File: src/rtl/change_dispenser.sv
// Coin change dispenser: pays an amount in jiao from a 1/5/10 jiao inventory,
// largest coin first, handshaking each coin with a hopper and guarding it with a watchdog.
module change_dispenser (
    input  logic       clk,
    input  logic       reset_n,
    input  logic       i_start,
    input  logic [4:0] i_amount,
    input  logic       i_hopper_ack,
    input  logic       i_load,
    input  logic [1:0] i_load_sel,
    input  logic [7:0] i_load_cnt,
    output logic [2:0] o_eject,
    output logic       o_busy,
    output logic       o_done,
    output logic       o_fail,
    output logic       o_jam,
    output logic [4:0] o_remaining,
    output logic [7:0] o_cnt_1,
    output logic [7:0] o_cnt_5,
    output logic [7:0] o_cnt_10
);

    typedef enum logic [2:0] {
        S_IDLE   = 3'd0,
        S_SELECT = 3'd1,
        S_EJECT  = 3'd2,
        S_GAP    = 3'd3,
        S_DONE   = 3'd4,
        S_FAIL   = 3'd5
    } state_t;

    state_t     r_state;
    state_t     w_next;
    logic [2:0] r_coin;
    logic [2:0] w_sel_coin;
    logic [4:0] w_coin_val;
    logic [4:0] r_remaining;
    logic [7:0] r_cnt_1;
    logic [7:0] r_cnt_5;
    logic [7:0] r_cnt_10;
    logic [7:0] r_wdog;
    logic       r_jam;
    logic       w_timeout;

    // Largest coin that fits the remaining amount and is in stock.
    always_comb begin
        w_sel_coin = 3'b000;
        if (r_remaining >= 5'd10 && r_cnt_10 != 8'd0)
            w_sel_coin = 3'b100;
        else if (r_remaining >= 5'd5 && r_cnt_5 != 8'd0)
            w_sel_coin = 3'b010;
        else if (r_cnt_1 != 8'd0)
            w_sel_coin = 3'b001;
    end

    always_comb begin
        case (r_coin)
            3'b001:  w_coin_val = 5'd1;
            3'b010:  w_coin_val = 5'd5;
            3'b100:  w_coin_val = 5'd10;
            default: w_coin_val = 5'd0;
        endcase
    end

    // Watchdog reaches 255 on this edge with no acknowledge: 255 request cycles in total.
    assign w_timeout = (r_state == S_EJECT) && !i_hopper_ack && (r_wdog == 8'd254);

    always_ff @(posedge clk or negedge reset_n) begin
        if (!reset_n)
            r_state <= S_IDLE;
        else
            r_state <= w_next;
    end

    always_comb begin
        w_next = r_state;
        case (r_state)
            S_IDLE:   if (i_start) w_next = S_SELECT;
            S_SELECT: begin
                if (r_remaining == 5'd0)
                    w_next = S_DONE;
                else if (w_sel_coin != 3'b000)
                    w_next = S_EJECT;
                else
                    w_next = S_FAIL;
            end
            S_EJECT: begin
                if (i_hopper_ack)
                    w_next = S_GAP;
                else if (w_timeout)
                    w_next = S_FAIL;
            end
            S_GAP:    if (!i_hopper_ack) w_next = S_SELECT;
            S_DONE:   w_next = S_IDLE;
            S_FAIL:   w_next = S_IDLE;
            default:  w_next = S_IDLE;
        endcase
    end

    always_ff @(posedge clk or negedge reset_n) begin
        if (!reset_n) begin
            r_coin      <= 3'b000;
            r_remaining <= 5'd0;
            r_cnt_1     <= 8'd0;
            r_cnt_5     <= 8'd0;
            r_cnt_10    <= 8'd0;
            r_wdog      <= 8'd0;
            r_jam       <= 1'b0;
        end else begin
            case (r_state)
                S_IDLE: begin
                    if (i_start) begin
                        r_remaining <= i_amount;
                        r_jam       <= 1'b0;
                    end else if (i_load) begin
                        case (i_load_sel)
                            2'b00:   r_cnt_1  <= i_load_cnt;
                            2'b01:   r_cnt_5  <= i_load_cnt;
                            2'b10:   r_cnt_10 <= i_load_cnt;
                            default: ;
                        endcase
                    end
                end
                S_SELECT: begin
                    if (w_next == S_EJECT) begin
                        r_coin <= w_sel_coin;
                        r_wdog <= 8'd0;
                    end
                end
                S_EJECT: begin
                    if (i_hopper_ack) begin
                        // Coin choice guarantees coin <= remaining and count > 0.
                        r_remaining <= r_remaining - w_coin_val;
                        case (r_coin)
                            3'b001:  r_cnt_1  <= r_cnt_1 - 8'd1;
                            3'b010:  r_cnt_5  <= r_cnt_5 - 8'd1;
                            3'b100:  r_cnt_10 <= r_cnt_10 - 8'd1;
                            default: ;
                        endcase
                    end else begin
                        r_wdog <= r_wdog + 8'd1;
                        if (w_timeout)
                            r_jam <= 1'b1;
                    end
                end
                default: ;
            endcase
        end
    end

    always_comb begin
        o_eject = 3'b000;
        o_busy  = 1'b1;
        o_done  = 1'b0;
        o_fail  = 1'b0;
        case (r_state)
            S_IDLE:  o_busy  = 1'b0;
            S_EJECT: o_eject = r_coin;
            S_DONE:  o_done  = 1'b1;
            S_FAIL:  o_fail  = 1'b1;
            default: ;
        endcase
    end

    assign o_jam       = r_jam;
    assign o_remaining = r_remaining;
    assign o_cnt_1     = r_cnt_1;
    assign o_cnt_5     = r_cnt_5;
    assign o_cnt_10    = r_cnt_10;

endmodule

File: config.mk
export PLATFORM = ihp-sg13g2
export DESIGN_NAME = change_dispenser
export DESIGN_NICKNAME = d
export VERILOG_FILES = /design/src/rtl/change_dispenser.sv
export SDC_FILE = /design/constraint.sdc
export NUM_CORES = 1
export LEC_CHECK = 0
export BUFFER_PORTS_ARGS = -buffer_cell sg13g2_buf_1
export CAP_MARGIN = 0
export CORE_MARGIN = 30
export CORE_UTILIZATION = 35
export DETAILED_ROUTE_END_ITERATION = 10
export GPL_ROUTABILITY_DRIVEN = 0
export GPL_TIMING_DRIVEN = 0
export PLACE_DENSITY_LB_ADDON = 0.05
export SETUP_SLACK_MARGIN = 0.2
export SLEW_MARGIN = 10
export SYNTH_ARGS = -nofsm -noshare
export SYNTH_HDL_FRONTEND = slang
export SYNTH_SLANG_ARGS = --single-unit
File: constraint.sdc
create_clock -name clk -period 2 [get_ports clk]
set_clock_uncertainty 0.2 [all_clocks]
set_input_delay 0.4 -clock clk [delete_from_list [all_inputs] [get_ports clk]]
set_output_delay 0.4 -clock clk [all_outputs]
set_load 0.05 [all_outputs]
==> results of run 1 <==
[cells in the mapped netlist]
library cell / instances / area share (%)
sg13g2_nor4_2: 4 / 1.7
sg13g2_nor4_1: 9 / 1.9
sg13g2_a21oi_1: 22 / 3.9
sg13g2_and2_1: 8 / 1.4
sg13g2_buf_1: 15 / 2.1
sg13g2_or2_1: 5 / 0.89
sg13g2_or4_1: 5 / 1.4
sg13g2_buf_8: 2 / 0.92
sg13g2_and4_1: 1 / 0.28
sg13g2_nor2_1: 29 / 4.1
sg13g2_mux2_1: 3 / 1.1
sg13g2_a22oi_1: 20 / 4.3
sg13g2_a21o_1: 13 / 3.2
sg13g2_nand3_1: 17 / 3.0
sg13g2_inv_1: 24 / 2.6
sg13g2_o21ai_1: 59 / 10
sg13g2_a221oi_1: 3 / 0.85
sg13g2_nand2b_1: 11 / 2.0
sg13g2_dfrbpq_1: 44 / 42
sg13g2_nor2b_2: 1 / 0.25
sg13g2_nand3b_1: 1 / 0.25
sg13g2_xnor2_1: 1 / 0.28
sg13g2_and3_1: 2 / 0.50
sg13g2_nand4_1: 8 / 1.7
sg13g2_nor3_1: 8 / 1.4
sg13g2_nor3_2: 1 / 0.32
sg13g2_nand2_1: 33 / 4.7
sg13g2_buf_2: 3 / 0.53
sg13g2_or3_1: 2 / 0.50
sg13g2_nor2b_1: 5 / 0.89
sg13g2_a21oi_2: 1 / 0.28
[critical path: stages (launching register included)]
cell and delay, ns:
sg13g2_dfrbpq_1 0.20, sg13g2_buf_8 0.08, sg13g2_buf_16 0.07, sg13g2_inv_8 0.02, sg13g2_nor2_2 0.10, sg13g2_buf_8 0.10, sg13g2_buf_16 0.06, sg13g2_buf_16 0.06
sg13g2_buf_16 0.06, sg13g2_and2_1 0.10, sg13g2_buf_8 0.10
[final cells by class]
type / count / share of cell area (%)
clock inverter: 4 / 0.342
buffer: 20 / 3.85
timing repair buffer: 112 / 15.7
multi-input combinational: 272 / 41.9
sequential: 44 / 34.0
clock buffer: 9 / 2.05
inverter: 24 / 2.25
[sequential cells by signal, summed over array words and instances (netlist names)]
name         cells
o_cnt_10         8
o_cnt_1          8
o_cnt_5          8
r_wdog           8
o_remaining      5
r_coin           3
r_state          3
o_jam            1
[report_power, final]
part | total [mW] | switching, mW | internal, mW
logic | 2.52 | 1.60 | 0.921
registers | 1.92 | 0.239 | 1.68
clock network | 0.394 | 0.221 | 0.172
[cells by family after synthesis]
family,Yosys count
buf+inv,44
simple gates,150
compound gates,118
flops,44
xor+xnor,1
mux,3
[what timing repair did]
action	4_1_cts	5_1_grt
endpoints found under the setup margin	20	17
setup buffers	11	21
hold buffers	0	0
cloned	0	0
resized for setup	39	3
pin swaps	4	8
[routing by layer]
metal   part of all wire (%)  vias up  GRT usage [%]
Metal5                  0.17        -              0
Metal4                   2.1        4              0
Metal3                    47       73           9.68
Metal2                    51     1435           13.4
Metal1                     -     1571              -
[worst max path at each step]
stage                           from    endpoint  slack, ns  cells past startpoint
after CTS                 r_state[2]  o_eject[1]       0.20                      8
after global placement    r_state[2]  o_eject[1]      -0.13                      6
after floorplan           r_state[0]  o_eject[0]       0.35                      5
after detailed placement  r_state[1]  o_eject[1]      -0.56                     10
final                     r_state[1]  o_eject[1]       0.21                     10
after global routing      r_state[2]  o_eject[1]       0.15                      8
[metrics by stage]
| step | worst slack, ns | hold WS [ns] | instances |
|---|---|---|---|
| CTS | 0.195 | 0.114 | 464 |
| floorplan | 0.350 | 0.0812 | 360 |
| finish | 0.213 | 0.107 | 485 |
| global placement | -0.126 | 0.0886 | 415 |
| detailed placement | -0.565 | 0.104 | 440 |
| global route | 0.149 | 0.133 | 485 |
==> impl_summary.md, run 1 <==
Clocking
The clock sink count is 44. Clock tree synthesis selected as its root buffer the cell sg13g2_buf_4. The TritonCTS clock tree is built. The depth of the CTS H-tree is 3. The clock latency reported for the late side of the worst-skew pair is 0.24 ns. In this run, CTS created clock tree buffers numbering 9. The post-CTS clock slew at the launch and capture registers of the worst setup and hold paths is 0.05 ns.

The maximum count of clock buffers along a single path is 2.

Floorplan
The tapcell count is 0. The row count is 31. The initial standard-cell utilization of the core is 36.2%.

The total core area is 14100 um2. The number of ports placed on the die boundary is 56. The die footprint is 32700 um2. The vertical extent of the die is 181 um.

The die outline width is 181 um.

Place
The count of buffers added on input and output ports is 55. In this run the cell area measured after placement is 5690 um2. The wire-length estimate of the detail-placed layout is 10900 um.

Timing
Timing would allow up to 560 MHz. The max-slew violation count came to 0. Setup repair after global routing could not meet its margin everywhere. The worst-margin pin slew is 0.463 ns. The setup TNS is 0 ns.

The hold violation total from the final report is 0. The time the final worst path needs with I/O delays and setup is 1.79 ns. The number of setup violations in the final report is 0.

The max-fanout violation count is 0. The share of the clock period used by the worst path after layout is 89.3%. Headroom to the max-slew limit came out at 81.5%.

Setup path
The number of cells on the worst reg-to-reg path is 9. In this run the critical register-to-register path is launched from r_coin[1]. The register-to-register path setup slack is 0.29 ns. The worst setup path is captured at an output port. The worst reg2reg path endpoint is o_cnt_5[4]. Data on the critical path arrives at its endpoint at 1.19 ns. Of all nets on the critical path, the largest fanout is 5.

The required time reported for the critical path endpoint is 1.40 ns. The critical path in this run is classified as reg2out. The startpoint type of the worst setup path is a register.

Synth
Of the total synthesized cell area, the portion taken by XOR and XNOR cells is 0.284%. The netlist uses 31 different library cells. The portion of the post-synthesis area used by sequential elements is 42.2%.

By area, the combinational part of the netlist is dominated by simple AND/OR/NAND/NOR gates. The compound-gate portion of the synthesized area is 23.0%. Multiplexer cells account for 1.07% of the synthesized area. The synthesis warning total is 1. The simple-gate share of the synthesized area is 27.3%.

The synthesized netlist occupies a cell area of 5110 um2. The average instance in the mapped netlist occupies 14.2 um2. In the synthesized netlist, the number of instances is 360.

The flip-flop and latch count after synthesis is 44. The post-synth net total is 380.

Detailed routing
The detailed router finished its first iteration with 198 violations. The wire length on Metal4 is 294 um. Summed over all nets, wire length on Metal3 after detailed routing comes to 6600 um.

The per-cell routed wire length is 28.9 um. The length of the first detailed-routing pass in iterations is 4. The number of remaining DRC errors is 0. The residual antenna-violating net count after detailed routing is 0. The total routed wirelength is 14000 um. The detailed-route vias per instance is 6.36. For this block, wires on Metal2 add up to 7110 um. The overall via count from detail_route is 3083.

Global routing
Global routing consumed, over all layers together, 5.66% of the routing resources. The via count of the first global-routing pass is 3066. The total congestion overflow after global routing is 0. The pin count of the biggest net entering global routing is 9. The number of antenna violations at the first check in global routing is 0. The first global-routing pass estimated 21100 um of wire.

Min path
Counting instances, the worst hold path has a depth of 2. The tightest min-delay check is of the reg2reg type. For hold timing, the worst endpoint is o_jam.

The worst hold path begins at o_jam.

Finish
Compared with the post-synthesis result, the final layout area differs by 24.6%. The layout cell share with drive strength beyond 1 is 8.66%. The most frequent standard cell in the layout excluding fill and tap cells is sg13g2_buf_1.

The number of antenna repair diodes is 0. The area of all placed cells without fillers is 6360 um2. For this run, the share of the core covered by cells in the final layout is 45.0%. The flip-flop and latch area is 2160 um2. At the end of the flow, the number of nets in the layout was 503. In the layout the commonest cells are sg13g2_buf_1 (114), sg13g2_o21ai_1 (59), sg13g2_dfrbpq_1 (42), sg13g2_nand2_1 (33), sg13g2_inv_1 (27).

Fill cells in the final layout number 920. The multi-input combinational cells in the finished layout cover a total of 2660 um2.

Flow run
The tool flagged a number of max-cap violations equal to 0.

Pwr
For this design the static power due to leakage is 507 nW. The power per unit of standard cell area is 759 nW/um2. IR analysis of the VDD net gives a maximum drop of 7.83 mV. Power comes to 4.83 mW.

Status
The run finished with clean final reports.
Power figures use the tool's default switching activity.
==> run 2: changes to the inputs <==
--- a/config.mk
+++ b/config.mk
@@ -8,7 +8,7 @@
 export BUFFER_PORTS_ARGS = -buffer_cell sg13g2_buf_1
 export CAP_MARGIN = 0
 export CORE_MARGIN = 30
-export CORE_UTILIZATION = 35
+export CORE_UTILIZATION = 55
 export DETAILED_ROUTE_END_ITERATION = 10
 export GPL_ROUTABILITY_DRIVEN = 0
 export GPL_TIMING_DRIVEN = 0
==> impl_summary.md, run 2 (synthesized netlist as in run 1, its figures left out) <==
Detailed routing
The wire length on Metal4 is 810 um. The per-cell routed wire length is 28.0 um. The Metal2 layer wirelength in the final routing is 6570 um. The length of the first detailed-routing pass in iterations is 4.

In the routed design, unresolved DRC markers number 0. Using the TritonRoute via totals, the vias-per-cell ratio works out to 6.69. The total routed wirelength is 13600 um. The overall via count from detail_route is 3258. The first-iteration detailed-routing DRC count is 246. The residual antenna-violating net count after detailed routing is 0. The routed design uses 6240 um of Metal3 wire.

Finish
The area added between synthesis and finish is 25.5%. Once layout is complete, the utilization of the core stands at 70.6%. The library cell used most frequently in the layout, excluding fill and tap cells, is sg13g2_buf_1. The number of antenna diodes in the final layout is 0. After routing the design area is 6410 um2.

The net total in the final layout is 505. The library cells used most frequently in the layout, excluding fill and tap cells, are sg13g2_buf_1 (111), sg13g2_o21ai_1 (59), sg13g2_dfrbpq_1 (41), sg13g2_nand2_1 (33), sg13g2_inv_1 (27). The post-route netlist has 10.1% of its cells at a drive strength greater than 1.

Timing
The hold violation total from the final report was 0. Setup repair after global routing could not meet its margin everywhere. The maximum clock frequency is 573 MHz. The number of setup violations in the final report is 0. Of the available clock period, the critical path in the final layout requires 87.2%. For the pin with the worst max-slew slack, the measured transition is 0.438 ns. The post-route worst setup slack is 0.255 ns. The final-layout worst hold slack is 0.110 ns. The worst max-slew margin expressed relative to the limit is 82.5%.

The max-fanout violation count is 0. The max-slew violation count came to 0. The time the final worst path needs with I/O delays and setup is 1.74 ns.

Clocking
The clock drives 44 sinks. In this run the clock root is driven by a sg13g2_buf_4. The post-CTS clock slew at the launch and capture registers of the worst setup and hold paths is 0.05 ns. The clock passes through at most 2 buffers. The depth of the CTS H-tree is 3. The TritonCTS clock tree is built. The number of clock buffers added by TritonCTS is 9. Hold repair after CTS inserted 0 buffers. For the worst-skew pair, the clock arrives at the later sink with an insertion delay of 0.23 ns.

Floorplan
The die footprint is 24400 um2. The vertical extent of the die is 156 um. The die is 156 um wide. The initial standard-cell utilization of the core is 56.3%. The number of ports placed on the die boundary is 56. The row count is 25. The flow inserted 0 tap cells. The core region is 9070 um2.

Place
Once detailed placement completed, the half-perimeter wirelength came to 9990 um. Summing all placed instances gives a cell area of 5690 um2. The number of I/O port buffers is 55. Before CTS, the worst setup slack after placement is -0.404 ns.

Status
The run finished with clean final reports.

Global routing
The number of antenna violations at the first check in global routing was 0. The wire length of the first global-routing pass is 19700 um. The total congestion overflow after global routing is 0. The pin count of the biggest net entering global routing is 9.

The global-route usage over all layers is 7.17%. The via count of the first global-routing pass is 3005.

Pwr
The worst-case IR drop observed on VDD is 5.26 mV. In this run the power density over the cells is 764 nW/um2. For this design the static power due to leakage is 206 nW.

Setup path
STA classifies the critical path endpoint as an output port. Setup slack on the worst reg-to-reg path comes out at 0.26 ns. The worst setup path is launched from a register. The critical path data arrival time is 1.14 ns. The highest net fanout along the worst path is 7. At the worst endpoint, the required time is 1.40 ns. The critical path in this run is classified as reg2out.

Min path
The min-delay analysis places its worst path in the category reg2reg.

Flow run
Across the run, the number of max-cap violations was 0.
[run 2: final cells by class]
type / count / area (um2)
plain buffers: 20 / 250
clock buffers: 9 / 131
clock inverters: 4 / 21.8
fillers: 443 / 2670
inverters: 24 / 143
multi-input cells: 272 / 2670
flip-flops and latches: 44 / 2160
repair buffers: 114 / 1030
[run 2: critical path: stages, from the launching register on]
cell and delay [ns]:
sg13g2_dfrbpq_2 0.19, sg13g2_buf_8 0.07, sg13g2_buf_16 0.07, sg13g2_inv_8 0.03, sg13g2_nor2_2 0.08, sg13g2_buf_8 0.09, sg13g2_buf_16 0.07, sg13g2_buf_16 0.06
sg13g2_buf_16 0.06, sg13g2_and2_1 0.10, sg13g2_buf_8 0.09
[run 2: path summary, 6_finish.rpt]
| path | start | to | cells past startpoint |
|---|---|---|---|
| worst max-delay path | r_state[1] | o_eject[0] | 10 |
| worst min-delay path | o_jam | o_jam | 2 |
| worst max register to register | r_state[1] | o_cnt_10[4] | 16 |
| worst min register to register | o_jam | o_jam | 2 |
| max in group asynchronous | reset_n | o_remaining[4] | 3 |
| min in group asynchronous | reset_n | o_cnt_1[3] | 2 |
[run 2: where the power goes]
group	internal [mW]	total (mW)	switching, mW
combinational	0.951	2.58	1.63
clock	0.172	0.386	0.214
sequential	1.68	1.92	0.243
total	2.80	4.89	2.09
[run 2: per-layer routing]
layer / track usage (%) / up-vias / part of all wire [%]
Metal5: 0 / - / 0.18
Metal4: 0.225 / 4 / 5.9
Metal3: 11.7 / 138 / 46
Metal2: 17.5 / 1533 / 48
Metal1: - / 1583 / -
[run 2: through the flow]
| step | TNS [ns] | std cells | power (mW) |
|---|---|---|---|
| 3_5_place_dp | -0.796 | 440 | 4.05 |
| 3_3_place_gp | -0.0186 | 415 | 3.92 |
| 4_1_cts | 0 | 467 | 4.67 |
| 2_1_floorplan | 0 | 360 | 3.39 |
| 6_report | 0 | 487 | 4.89 |
| 5_1_grt | 0 | 487 | 5.13 |
[run 2: repair_timing]
action / 4_1_cts / 5_1_grt
endpoints found under the hold margin: 0 / 0
cloned: 0 / 0
setup endpoints to repair: 9 / 29
pin swaps: 3 / 9
setup buffers: 14 / 20
resized for setup: 35 / 18
==> run 3: changes to the inputs <==
==> constraint.sdc (replaced) <==
create_clock -name clk -period 1.8 [get_ports clk]
set_clock_uncertainty 0.2 [all_clocks]
set_input_delay 0.36 -clock clk [delete_from_list [all_inputs] [get_ports clk]]
set_output_delay 0.36 -clock clk [all_outputs]
set_load 0.05 [all_outputs]
==> impl_summary.md, run 3 (synthesized netlist as in run 1, its figures left out) <==
Flow run
The tool flagged a number of max-cap violations equal to 0.

Min path
The worst hold path cell count is 2. The hold path startpoint is o_jam. The worst hold path belongs to the class reg2reg.

Timing
The hold violation total from the final report is 0. The maximum clock frequency is 575 MHz. The post-route worst setup slack is 0.0612 ns. Of the available clock period, the critical path in the final layout requires 96.6%. Setup repair after global routing could not meet its margin everywhere. In this run the tightest slew margin relative to its limit is 86.2%. For the pin with the worst max-slew slack, the measured transition is 0.345 ns.

In the final timing run, aggregate negative setup slack is 0 ns. The number of setup violations in the final report is 0. Subtracting the final worst setup slack from the clock period gives 1.74 ns.

The max-slew violation count was 0. The max-fanout violation count is 0. Across all hold checks on the routed design, the worst slack comes to 0.106 ns.

Detailed routing
Detailed routing inserted a total of 3364 vias. The length of the first detailed-routing pass in iterations is 4. The Metal3 wire length is 6440 um. The total routed wirelength is 14900 um.

The detailed router finished its first iteration with 392 violations. Detailed routing placed a total of 1420 um of wire on Metal4. The Metal2 layer wirelength in the final routing is 7050 um.

The per-cell routed wire length is 29.9 um. After detailed routing, the number of remaining DRC violations is 0. The residual antenna-violating net count after detailed routing is 0.

In the routed layout, each cell is associated on average with a via count of 6.74.

Global routing
The wire length of the first global-routing pass is 21000 um. The total congestion overflow after global routing is 0. The via count of the first global-routing pass was 3124. Entering global routing, the biggest net connects 9 pins. The number of antenna violations at the first check in global routing is 0. Global routing used 7.65% of the available tracks.

Finish
The number of antenna repair diodes is 0. The most frequent standard cell in the layout excluding fill and tap cells is sg13g2_buf_1. The area added between synthesis and finish is 33.8%. The number of fillers in the final layout is 388. After the last flow step, the layout net total stands at 517. In the layout the commonest cells are sg13g2_buf_1 (103), sg13g2_o21ai_1 (59), sg13g2_dfrbpq_1 (41), sg13g2_nand2_1 (29), sg13g2_inv_1 (27). The finished cells cover 6830 um2. In the final layout, the share of cells above drive strength 1 is 16.0%.

Floorplan
The row count is 25. The floorplan step set the die height to 156 um. The core region is 9070 um2. The tapcell count is 0. The die outline width is 156 um. For this configuration, the core starts out at a cell density of 56.3%.

During I/O placement, the number of pins put on the boundary was 56. The die covers 24400 um2.

Pwr
Power comes to 5.88 mW. Summed over all cells, the static leakage comes to 196 nW. The worst ir drop on vdd is 7.72 mV.

Dividing total power by cell area gives a power density of 861 nW/um2.

Setup path
The worst register-to-register path ends at o_cnt_10[4]. For flop-to-flop paths, the worst setup slack is 0.06 ns. The worst reg2reg path startpoint is r_state[0]. In this run the worst path has a maximum fanout of 8. The cell with the most instances on the worst path is sg13g2_buf_1. The capturing element type of the critical path is a register. For this run, the slowest stage of the critical path takes 0.21 ns. For the worst setup path, the data arrival time is 1.65 ns. The worst setup path is launched from a register.

The cell depth of the worst flop-to-flop path is 14. The kind of critical path is reg2reg. The worst-path cell with the longest stage delay is sg13g2_dfrbpq_2.

The signal on the critical path passes through or2_1 > nor2_2 > buf_1 > buf_1 > buf_1 > buf_1 > buf_1 > buf_2 > buf_8 > a22oi_1 > buf_2 > buf_8 > o21ai_1 > o21ai_1. Data on the critical path is required at its endpoint by 1.71 ns. The most critical setup path has its startpoint at r_state[0]. The last element of the critical path is o_cnt_10[4].

Clocking
After clock tree synthesis, the clock-pin slew on the worst setup and hold paths is 0.05 ns. The TritonCTS clock tree is built. The clock buffer count from CTS is 9. The maximum count of clock buffers along a single path is 2. The clock sink count is 44. The depth of the CTS H-tree is 3. The later pin in the worst-skew pair is clocked with a latency of 0.23 ns.

The cell sitting at the root of the clock tree is a sg13g2_buf_4.

Place
The wire-length estimate of the detail-placed layout is 9990 um. OpenSTA, run right after detailed placement, puts the worst setup slack at -0.564 ns. The number of I/O port buffers is 55. The placed instances occupy a cell area of 5690 um2.

Status
The run finished with clean final reports.
run 3: cell count changes in the layout (fill, tap and decap cells not counted), moves of 2 or more:
| cell | change |
|---|---|
| sg13g2_nand2_2 | +4 |
| sg13g2_buf_8 | +4 |
| sg13g2_nor4_2 | +2 |
| sg13g2_nor3_2 | +2 |
| sg13g2_nand2_1 | -4 |
| sg13g2_nor3_1 | -2 |
| sg13g2_a21oi_2 | +3 |
| sg13g2_buf_1 | -8 |
| sg13g2_buf_2 | +12 |
| sg13g2_a21oi_1 | -3 |
| sg13g2_buf_16 | +5 |
| sg13g2_nor4_1 | -2 |
run 3: layout make-up:
type                       instances  area (um2)  area share [%]
clock buffer                       9         131            1.91
sequential                        44        2160            31.6
buffer                            20         354            5.18
multi-input combinational        272        2730            40.0
timing repair buffer             126        1290            18.8
inverter                          24         143            2.10
clock inverter                     4        21.8           0.319
run 3: critical path: cells and delay by family (launching register included):
kind	cells	cell delay, ns
buffers and inverters	9	0.71
AOI/OAI and AO/OA	3	0.29
and+or+nand+nor	2	0.22
DFF	1	0.21
run 3: per-stage QoR:
step | cells | utilization (%)
after floorplan | 360 | -
after global placement | 415 | 60.7
after detailed placement | 440 | 62.7
after CTS | 490 | 72.3
after global routing | 499 | 75.3
final | 499 | 75.3
run 3: per-layer routing:
metal / up-vias / share of wire, % / global-route usage [%]
Metal5: - / 0.080 / 0
Metal2: 1534 / 47 / 19.2
Metal3: 227 / 43 / 12.1
Metal1: 1601 / - / -
Metal4: 2 / 9.5 / 0.187
run 3: power breakdown:
group          switching [mW]  internal (mW)
registers               0.277           1.87
logic                    1.95           1.36
clock network           0.234          0.191
total                    2.46           3.42
run 3: worst min-delay path by stage:
stage,endpoint,slack [ns]
after floorplan,r_wdog[6],0.08
after global placement,o_jam,0.09
after detailed placement,o_jam,0.10
after CTS,o_jam,0.11
after global routing,o_jam,0.12
final,o_jam,0.11
run 3: timing repair:
| action | 4_1_cts | 5_1_grt |
|---|---|---|
| cloned | 0 | 0 |
| setup buffers | 37 | 9 |
| pin swaps | 15 | 19 |
| endpoints found under the hold margin | 0 | 0 |
| resized for setup | 72 | 25 |
| hold buffers | 0 | 0 |
| endpoints found under the setup margin | 39 | 42 |
